--- config.mk ---
export PLATFORM = ihp-sg13g2
export DESIGN_NAME = ex_wb_stage
export DESIGN_NICKNAME = d
export VERILOG_FILES = /design/src/rtl/pipe_pkg.sv /design/src/rtl/alu8.sv /design/src/rtl/ex_wb_stage.sv
export SDC_FILE = /design/constraint.sdc
export NUM_CORES = 1
export LEC_CHECK = 0
export BUFFER_PORTS_ARGS = -buffer_cell sg13g2_buf_4
export CAP_MARGIN = 20
export CORE_MARGIN = 20
export CORE_UTILIZATION = 50
export DETAILED_ROUTE_END_ITERATION = 7
export PLACE_DENSITY = 0.74
export SYNTH_ARGS = -nofsm -noshare
export SYNTH_HDL_FRONTEND = slang
export SYNTH_SLANG_ARGS = --single-unit
--- constraint.sdc ---
create_clock -name clk -period 5.9 [get_ports clk]
set_input_delay 1.77 -clock clk [delete_from_list [all_inputs] [get_ports clk]]
set_output_delay 1.77 -clock clk [all_outputs]
set_load 0.02 [all_outputs]
--- src/rtl/pipe_pkg.sv ---
// Shared definitions for the 4-stage 8-bit pipeline: datapath widths and ALU opcodes.
package pipe_pkg;

    localparam int DATA_W_DEF = 8;
    localparam int ADDR_W_DEF = 3;

    typedef enum logic [1:0] {
        ALU_ADD = 2'b00,
        ALU_SUB = 2'b01,
        ALU_AND = 2'b10,
        ALU_OR  = 2'b11
    } alu_op_e;

endpackage : pipe_pkg

--- src/rtl/alu8.sv ---
// Combinational ALU shared by the EX stage and the future branch unit.
// c is the carry for ADD, the borrow for SUB, and always 0 for AND/OR.
module alu8
    import pipe_pkg::*;
#(
    parameter int W = DATA_W_DEF
) (
    input  logic [W-1:0] op_a,
    input  logic [W-1:0] op_b,
    input  alu_op_e      op,
    output logic [W-1:0] res,
    output logic         c
);

    logic [W:0] sum;

    // Result and carry/borrow for the selected operation.
    always_comb begin
        // NOTE: every output gets a default first so no path through the case infers a latch.
        sum = '0;
        res = '0;
        c   = 1'b0;
        case (op)
            ALU_ADD: begin
                sum = {1'b0, op_a} + {1'b0, op_b};
                res = sum[W-1:0];
                c   = sum[W];
            end
            ALU_SUB: begin
                sum = {1'b0, op_a} - {1'b0, op_b};
                res = sum[W-1:0];
                c   = sum[W];
            end
            ALU_AND: res = op_a & op_b;
            ALU_OR:  res = op_a | op_b;
            default: res = '0;
        endcase
    end

endmodule : alu8

--- src/rtl/ex_wb_stage.sv ---
// EX/WB stage: forwards the previous result into operand A, runs the ALU, and
// registers the write-back port, output port, status flags and retired counter.
// The register file must be write-before-read to cover dependencies two or more
// instructions back; only the immediately preceding result is forwarded here.
module ex_wb_stage
    import pipe_pkg::*;
#(
    parameter int DATA_W = DATA_W_DEF,
    parameter int ADDR_W = ADDR_W_DEF,
    parameter int CNT_W  = 16
) (
    input  logic              clk,
    input  logic              reset,
    input  logic              reg_write_idex,
    input  logic [1:0]        alu_ctrl_idex,
    input  logic [DATA_W-1:0] data1_idex,
    input  logic [DATA_W-1:0] data2_idex,
    input  logic [ADDR_W-1:0] rd_idex,
    input  logic              output_sel_idex,
    input  logic [ADDR_W-1:0] rs_idex,
    output logic              wb_en,
    output logic [ADDR_W-1:0] wb_addr,
    output logic [DATA_W-1:0] wb_data,
    output logic [DATA_W-1:0] out_port,
    output logic              flag_z,
    output logic              flag_c,
    output logic [CNT_W-1:0]  retired
);

    logic              wb_en_q;
    logic [ADDR_W-1:0] wb_addr_q;
    logic [DATA_W-1:0] wb_data_q;
    logic [DATA_W-1:0] out_port_q;
    logic              flag_z_q;
    logic              flag_c_q;
    logic [CNT_W-1:0]  retired_q;
    logic [CNT_W-1:0]  retired_d;

    logic [DATA_W-1:0] op_a;
    logic [DATA_W-1:0] alu_res;
    logic              alu_c;
    logic              retire;

    // Operand A comes from the in-flight write-back when it targets rs (any address, r0 included).
    always_comb begin
        op_a = data1_idex;
        if (wb_en_q && (wb_addr_q == rs_idex)) begin
            op_a = wb_data_q;
        end
    end

    alu8 #(
        .W (DATA_W)
    ) u_alu (
        .op_a (op_a),
        .op_b (data2_idex),
        .op   (alu_op_e'(alu_ctrl_idex)),
        .res  (alu_res),
        .c    (alu_c)
    );

    // Non-bubble instructions retire; the counter saturates instead of wrapping.
    always_comb begin
        retire    = reg_write_idex | output_sel_idex;
        retired_d = retired_q;
        if (retire && (retired_q != {CNT_W{1'b1}})) begin
            retired_d = retired_q + 1'b1;
        end
    end

    // Pipeline, output-port, flag and counter registers; reset discards any in-flight result.
    always_ff @(posedge clk or negedge reset) begin
        // NOTE: sequential state uses non-blocking assignments so all registers sample pre-edge values.
        if (!reset) begin
            wb_en_q    <= 1'b0;
            wb_addr_q  <= '0;
            wb_data_q  <= '0;
            out_port_q <= '0;
            flag_z_q   <= 1'b0;
            flag_c_q   <= 1'b0;
            retired_q  <= '0;
        end else begin
            wb_en_q   <= reg_write_idex;
            wb_addr_q <= rd_idex;
            wb_data_q <= alu_res;
            if (output_sel_idex) begin
                out_port_q <= alu_res;
            end
            if (retire) begin
                flag_z_q <= (alu_res == '0);
                flag_c_q <= alu_c;
            end
            retired_q <= retired_d;
        end
    end

    assign wb_en    = wb_en_q;
    assign wb_addr  = wb_addr_q;
    assign wb_data  = wb_data_q;
    assign out_port = out_port_q;
    assign flag_z   = flag_z_q;
    assign flag_c   = flag_c_q;
    assign retired  = retired_q;

endmodule : ex_wb_stage
==> results.cfg, run 1 <==
[final_layout]
area_growth_pct = 20.8
final_cell_count_no_fill = 422
nets = 450
antennaDiodeCount = 0
drive_above_1_share = 0.194
final_cell_area_um2 = 6080
fin_util = 0.644

[worst_setup_path]
cp_top_family = simple AND/OR/NAND/NOR gates
cp-end-kind = flop
critPathMostFrequentCell = mux2_1
crit_buf_inv = 2
crit_path_max_incr_delay_ns = 0.30
crit_type = input pin to flop
ff2ff_setup_slack_ns = 3.60
crit_chain = buf_4 -> xnor2_1 -> and4_1 -> buf_1 -> mux2_1 -> a221oi_1 -> nor3_1 -> o21ai_1 -> mux2_1 -> nor2_1 -> or4_1 -> mux2_1
slowest_stage = and4_1
r2r-start = wb_addr[0]
critPathLaunchType = input pin
path_max_fanout = 8
r2r-end = out_port[7]
cp.depth = 12
critical_path_required_ns = 5.99
worstPathArrival_ns = 3.79
reg2reg_depth = 11

[logic_synthesis]
synth_area_um2 = 5030
syn-num-nets = 369
synth_area_per_cell_um2 = 14.8
synth_top_area_cell = dfrbpq_1
synth.top_cell.area_share = 0.370
ys_ff_latch = 38
syn_inst = 341
seq_area_frac_synth = 0.370
synth_cell_types = 36
synth_top_flop_cell = dfrbpq_1
synth_area_leaders = dfrbpq_1, mux2_1, xnor2_1
yosys_warnings = 1

[route]
wl_per_cell_um = 24.9
routed_wl_um = 10500
ant_nets = 0
firstDrtPassIters = 4
drc = 0
num_vias = 2664
drtIter0Drc = 168
routed_via_density = 6.31

[grt]
grt_max_degree = 9
grt_pass1_vias = 2687
gr-total-overflow = 0
grt_use_total = 0.0744
grt_first_pass_wirelength_um = 16800
antenna_found_initial = 0

[flow_run]
maxCapViolCount = 0

[placement]
detailed_place_hpwl_um = 8780
pre_cts_slack_ns = 1.98
io_buffers = 65
gp_congestion = 0.551
place_inst = 411
placed_area_um2 = 5940

[timing]
timing.final.crit_period_ns = 3.70
slew_violations = 0
drv_fanout = 0
setup_slack_ns = 2.20
rsz0062_at_grt = false
fin_crit_sh = 0.627
setup_viol = 0
max_freq_ghz = 0.270
fin_setup_tns_ns = 0
worst_slew_pin_slew_ns = 0.361
finalHoldViolCount = 0
fin_skew_ns = 0.00260
relSlewSlack = 0.856

[floorplan]
die_area_um2 = 19700
dieHeight_um = 140
nWellTaps = 0
die_w_um = 140
initial_core_util = 0.534
core-area_um2 = 9430
pin_count = 66
core.rowCount = 25

[clock_tree]
cts-root-buf = buf_4
cts.sinks = 38
clk_latency_ns = 0.21
numCtsBuffers = 9
clk_pin_slew_ns = 0.04
htree_levels = 3
postCtsHoldBufs = 0
tritoncts = built
cts_setup_buffers = 0
clock_path_buffers = 2
post_cts_resized = 0

[status]
status = finished, final reports clean

[hold_path]
hold_depth = 1
min_to = retired[9]
hp-start = retired[9]
hold_class = flop to flop

[power]
max-vdd-ir-drop_uv = 1320
p_leak_nw = 244
pwr_density_cell_nw_per_um2 = 126
cells in the final DEF, fill, tap and decap left out, types with 2 or more instances in the layout:
cell / count
or2_2: 2
buf_4: 74
xnor2_1: 19
nand2b_1: 3
a22oi_1: 5
dfrbpq_1: 38
nor2_1: 27
inv_1: 18
a221oi_1: 9
mux2_1: 25
nor3_1: 10
nand3_1: 18
nor4_1: 3
xor2_1: 4
buf_1: 22
nand4_1: 12
and3_2: 2
or2_1: 7
and3_1: 2
a21oi_1: 25
nor2b_1: 6
o21ai_1: 30
nand2_1: 31
a21o_1: 11
and2_1: 11
cells in the mapped netlist (all sizes together) (6+ instances only):
master,count
dfrbpq,38
nand2,31
o21ai,30
nor2,27
mux2,26
a21oi,25
xnor2,19
nand3,18
inv,17
buf,16
nand4,12
a21o,11
and2,11
nor3,11
a221oi,9
or2,9
nor2b,6
flip-flops by register name, indices dropped and copies added (netlist names):
signal and flops:
flag_c 1, flag_z 1, out_port 8, retired 16, wb_addr 3, wb_data 8, wb_en 1
layout make-up:
cell class              instances  area [um^2]
flip-flops and latches         38         1860
repair buffers                 87         1100
fillers                       509         3350
clock inverters                 2         10.9
inverters                      17         94.3
clock buffers                   9          131
multi-input cells             269         2880
kinds of logic after synthesis:
kind of cell	Yosys count	share of synthesized area
buffers and inverters	34	0.0584
flip-flops	38	0.370
AND/OR/NAND/NOR	140	0.248
multiplexers	26	0.0941
XOR/XNOR	23	0.0663
AO/OA/AOI/OAI	80	0.164
how the worst max path moves through the flow:
stage / start / end / slack [ns]
after floorplan: rs_idex[0] / flag_z / 2.46
after global placement: rs_idex[0] / out_port[7] / 2.07
after detailed placement: rs_idex[0] / out_port[7] / 1.98
after CTS: rs_idex[0] / out_port[7] / 2.21
after global routing: rs_idex[0] / flag_z / 2.04
final: rs_idex[0] / out_port[7] / 2.20
report_power, final:
part	switching, mW	internal, mW
Sequential	0.0304	0.409
Clock	0.0541	0.0568
Combinational	0.110	0.108
Total	0.194	0.574
per-stage QoR:
step                      hold WS, ns  power [mW]
after floorplan                 0.321       0.561
after global placement          0.285       0.657
after detailed placement        0.289       0.662
after global routing            0.314       0.803
after CTS                       0.301       0.775
final                           0.299       0.768
layer usage:
layer / vias up / GRT usage / wire length, um
Metal2: 1222 / 0.188 / 5490
Metal3: 45 / 0.118 / 4640
Metal5: - / 0 / 14
Metal1: 1395 / - / -
Metal4: 2 / 0 / 359
No activity file was read; power rests on OpenSTA's default activity.
==> run 2, diff against run 1 <==
Settings changed: PLACE_DENSITY 0.74 to 0.77.
Clock period 5.9 ns to 3.3 ns, I/O delays scaled along.
==> results.cfg, run 2 (synthesized netlist as in run 1, its figures left out) <==
[status]
status = finished, final reports clean

[floorplan]
die_w_um = 140
die_area_um2 = 19700
initial_core_util = 0.534
core-area_um2 = 9430
pin_count = 66
nWellTaps = 0
core.rowCount = 25
dieHeight_um = 140

[final_layout]
area_growth_pct = 21.6
final_common_cell = buf_4
final_cell_area_um2 = 6120
antennaDiodeCount = 0
nets = 456
layout_common_cells = buf_4, dfrbpq_1, nand2_1, o21ai_1, buf_1
fill_cells = 499
final_cell_count_no_fill = 428
drive_above_1_share = 0.192
largest_reg_flops = 16

[power]
max-vdd-ir-drop_uv = 3190
p_clk_frac = 0.146
p_seq_frac = 0.567
power.internal_mw = 1.03
p_leak_nw = 244
p_total_mw = 1.38
p_comb_frac = 0.287
netSwitchingFraction = 0.257
net-switching-power_uw = 355
pwr_density_cell_nw_per_um2 = 226

[worst_setup_path]
critPathLaunchType = input pin
slowest_stage = nand3_1
critical_path_required_ns = 3.39
crit_chain = buf_4 -> xnor2_1 -> and4_1 -> buf_1 -> nand3_1 -> nand2_1 -> nor3_1 -> o21ai_1 -> nand4_1 -> nor4_2 -> nand4_1 -> o21ai_1
worstPathArrival_ns = 2.91
cp-end-kind = flop
crit_type = input pin to flop
crit_path_max_incr_delay_ns = 0.31
path_max_fanout = 8

[placement]
io_buffers = 65
place_inst = 417
detailed_place_hpwl_um = 9080
placed_area_um2 = 5980
gp_congestion = 0.552
pre_cts_slack_ns = 0.247

[clock_tree]
clk_pin_slew_ns = 0.04
cts-root-buf = buf_4
htree_levels = 3
clock_path_buffers = 2
postCtsHoldBufs = 0
cts_setup_buffers = 0
cts.sinks = 38
clk_latency_ns = 0.22
post_cts_resized = 0
tritoncts = built
numCtsBuffers = 9

[timing]
max_freq_ghz = 0.355
rsz0062_at_grt = false
drv_fanout = 0
setup_viol = 0
timing.final.crit_period_ns = 2.82
fin_skew_ns = 0.00425
setup_slack_ns = 0.480
fin_setup_tns_ns = 0
slew_violations = 0
finalHoldViolCount = 0
fin_crit_sh = 0.855
worst_slew_pin_slew_ns = 0.270
relSlewSlack = 0.892

[grt]
antenna_found_initial = 0
grt_max_degree = 9
grt_pass1_vias = 2675
grt_use_total = 0.0763
gr-total-overflow = 0
grt_first_pass_wirelength_um = 16900

[route]
routed_via_density = 6.39
num_vias = 2735
ant_nets = 0
wl_per_cell_um = 25.6
routed_wl_um = 11000
drc = 0
drtIter0Drc = 172
firstDrtPassIters = 4

[hold_path]
hold_class = flop to flop

[flow_run]
maxCapViolCount = 0
[run 2: cell count changes in the layout (fill, tap and decap cells not counted)]
cell   before  now
buf_1      22   28
[run 2: per-layer routing]
| layer | track usage | wire [um] |
|---|---|---|
| Metal5 | 0 | 0 |
| Metal4 | 0 | 350 |
| Metal3 | 0.119 | 4880 |
| Metal2 | 0.196 | 5750 |
[run 2: final timing paths]
check	end	cells after the start	slack, ns	start
max in group asynchronous	wb_data[6]	3	1.82	reset
worst min-delay path	retired[1]	1	0.30	retired[1]
worst min register to register	retired[1]	1	0.30	retired[1]
min in group asynchronous	out_port[2]	1	0.97	reset
worst max register to register	flag_z	11	1.09	wb_addr[1]
worst max-delay path	flag_z	12	0.48	rs_idex[1]
[run 2: cell type report]
type | instances | area [um^2] | share of cell area
clock buffers | 9 | 131 | 0.0213
clock inverters | 2 | 10.9 | 0.00178
inverters | 17 | 94.3 | 0.0154
multi-input cells | 269 | 2880 | 0.470
flip-flops and latches | 38 | 1860 | 0.304
repair buffers | 93 | 1150 | 0.187
[run 2: stage by stage]
step                hold WS (ns)   util
floorplan                  0.321      -
global placement           0.285  0.634
detailed placement         0.287  0.634
CTS                        0.301  0.649
global route               0.314  0.649
finish                     0.298  0.649
[run 2: power groups by stage]
| stage | Sequential [mW] | Clock, mW | Combinational [mW] |
|---|---|---|---|
| after floorplan | 0.826 | 0 | 0.177 |
| after global placement | 0.789 | 0 | 0.391 |
| after detailed placement | 0.792 | 0 | 0.398 |
| after CTS | 0.786 | 0.204 | 0.401 |
| after global routing | 0.791 | 0.221 | 0.429 |
| final | 0.785 | 0.202 | 0.397 |
[run 2: worst max-delay path: cells and delay by family]
kind | cells | cell delay (ns)
AOI/OAI and AO/OA | 2 | 0.20
xor gates and xnor gates | 1 | 0.09
buffers and inverters | 2 | 0.33
and+or+nand+nor | 7 | 1.31
==> run 3, diff against run 2 <==
Settings changed: CORE_UTILIZATION 50 to 51, PLACE_DENSITY 0.77 to 0.79, SKIP_CTS_REPAIR_TIMING set to 1.
==> results.cfg, run 3 (synthesized netlist as in run 1, its figures left out) <==
[final_layout]
fill_cells = 499
antennaDiodeCount = 0
area_growth_pct = 21.2
nets = 453
final_common_cell = buf_4
drive_above_1_share = 0.193
final_cell_count_no_fill = 425
multi_input_area_um2 = 2880
register_area_um2 = 1860
largest_reg_flops = 16
layout_common_cells = buf_4, dfrbpq_1, nand2_1, o21ai_1, nor2_1

[power]
max-vdd-ir-drop_uv = 2860
pwr_density_cell_nw_per_um2 = 224
p_leak_nw = 240

[timing]
timing.final.crit_period_ns = 2.89
setup_viol = 0
finalHoldViolCount = 0
relSlewSlack = 0.842
fin_crit_sh = 0.875
fin_setup_tns_ns = 0
worst_slew_pin_slew_ns = 0.397
slew_violations = 0
drv_fanout = 0
fin_skew_ns = 0.00325
max_freq_ghz = 0.346
rsz0062_at_grt = false

[worst_setup_path]
cp_top_family = simple AND/OR/NAND/NOR gates
crit_type = input pin to flop
r2r-start = wb_addr[0]
crit_chain = buf_4 -> xnor2_1 -> and4_1 -> buf_1 -> mux2_1 -> a221oi_1 -> nor3_1 -> o21ai_1 -> mux2_1 -> nor2_1 -> or4_1 -> mux2_1
critPathLaunchType = input pin
critical_path_required_ns = 3.39
critPathMostFrequentCell = mux2_1
crit_buf_inv = 2
crit_path_max_incr_delay_ns = 0.30
cp-end-kind = flop
path_max_fanout = 8
startpoint = rs_idex[1]
worstPathArrival_ns = 2.98
slowest_stage = and4_1

[clock_tree]
tritoncts = built
clk_pin_slew_ns = 0.04
clk_latency_ns = 0.21
htree_levels = 3
cts-root-buf = buf_4
clock_path_buffers = 2
cts.sinks = 38
numCtsBuffers = 9

[route]
drtIter0Drc = 205
firstDrtPassIters = 4
routed_via_density = 6.28
drc = 0
routed_wl_um = 10300
num_vias = 2667
ant_nets = 0
wl_per_cell_um = 24.2

[hold_path]
hold_class = flop to flop
hp-start = flag_z

[placement]
io_buffers = 65
place_inst = 414
gp_congestion = 0.522
detailed_place_hpwl_um = 8560

[grt]
grt_max_degree = 9
antenna_found_initial = 0
gr-total-overflow = 0
grt_first_pass_wirelength_um = 16400
grt_use_total = 0.0724
grt_pass1_vias = 2624

[floorplan]
die_w_um = 139
nWellTaps = 0
die_area_um2 = 19400
core.rowCount = 25
initial_core_util = 0.539
pin_count = 66
dieHeight_um = 139
core-area_um2 = 9340

[flow_run]
maxCapViolCount = 0

[status]
status = finished, final reports clean
==> run 3: final timing paths <==
path | endpoint | slack, ns | cells past startpoint
setup / recovery | out_port[7] | 0.41 | 12
hold / removal | flag_z | 0.30 | 2
setup reg to reg | out_port[7] | 1.03 | 11
hold reg to reg | flag_z | 0.30 | 2
max in group asynchronous | wb_data[7] | 1.83 | 3
min in group asynchronous | retired[6] | 0.99 | 1
==> run 3: cell type report <==
class / instances / share of cell area
Multi-Input combinational cell: 269 / 0.472
Sequential cell: 38 / 0.305
Timing Repair Buffer: 90 / 0.184
Clock buffer: 9 / 0.0214
Inverter: 17 / 0.0155
Clock inverter: 2 / 0.00178
==> run 3: where the power goes <==
part | internal [mW] | switching (mW) | total (mW)
Sequential | 0.732 | 0.0537 | 0.786
Combinational | 0.194 | 0.194 | 0.388
Clock | 0.102 | 0.0932 | 0.195
==> run 3: worst reg2reg max path: stages, from the launching register on <==
cell	delay, ns
dfrbpq_1	0.20
xnor2_1	0.11
and4_1	0.31
buf_1	0.19
mux2_1	0.25
a221oi_1	0.18
nor3_1	0.10
o21ai_1	0.22
mux2_1	0.16
nor2_1	0.04
or4_1	0.25
mux2_1	0.14
==> run 3: routing by layer <==
layer / GRT usage / wire (um)
Metal2: 0.195 / 5630
Metal3: 0.105 / 4290
Metal4: 0 / 344
Metal5: 0 / 0
==> run 3: per-stage QoR <==
| step | area [um^2] | hold slack, ns | util | total power, mW | setup slack (ns) |
|---|---|---|---|---|---|
| 5_1_grt | 6100 | 0.311 | 0.653 | 1.43 | 0.266 |
| 2_1_floorplan | 5030 | 0.321 | - | 1.00 | 0.636 |
| 4_1_cts | 6100 | 0.297 | 0.653 | 1.38 | 0.415 |
| 6_report | 6100 | 0.297 | 0.653 | 1.37 | 0.414 |
| 3_3_place_gp | 5960 | 0.282 | 0.638 | 1.17 | 0.303 |
| 3_5_place_dp | 5960 | 0.286 | 0.638 | 1.18 | 0.197 |
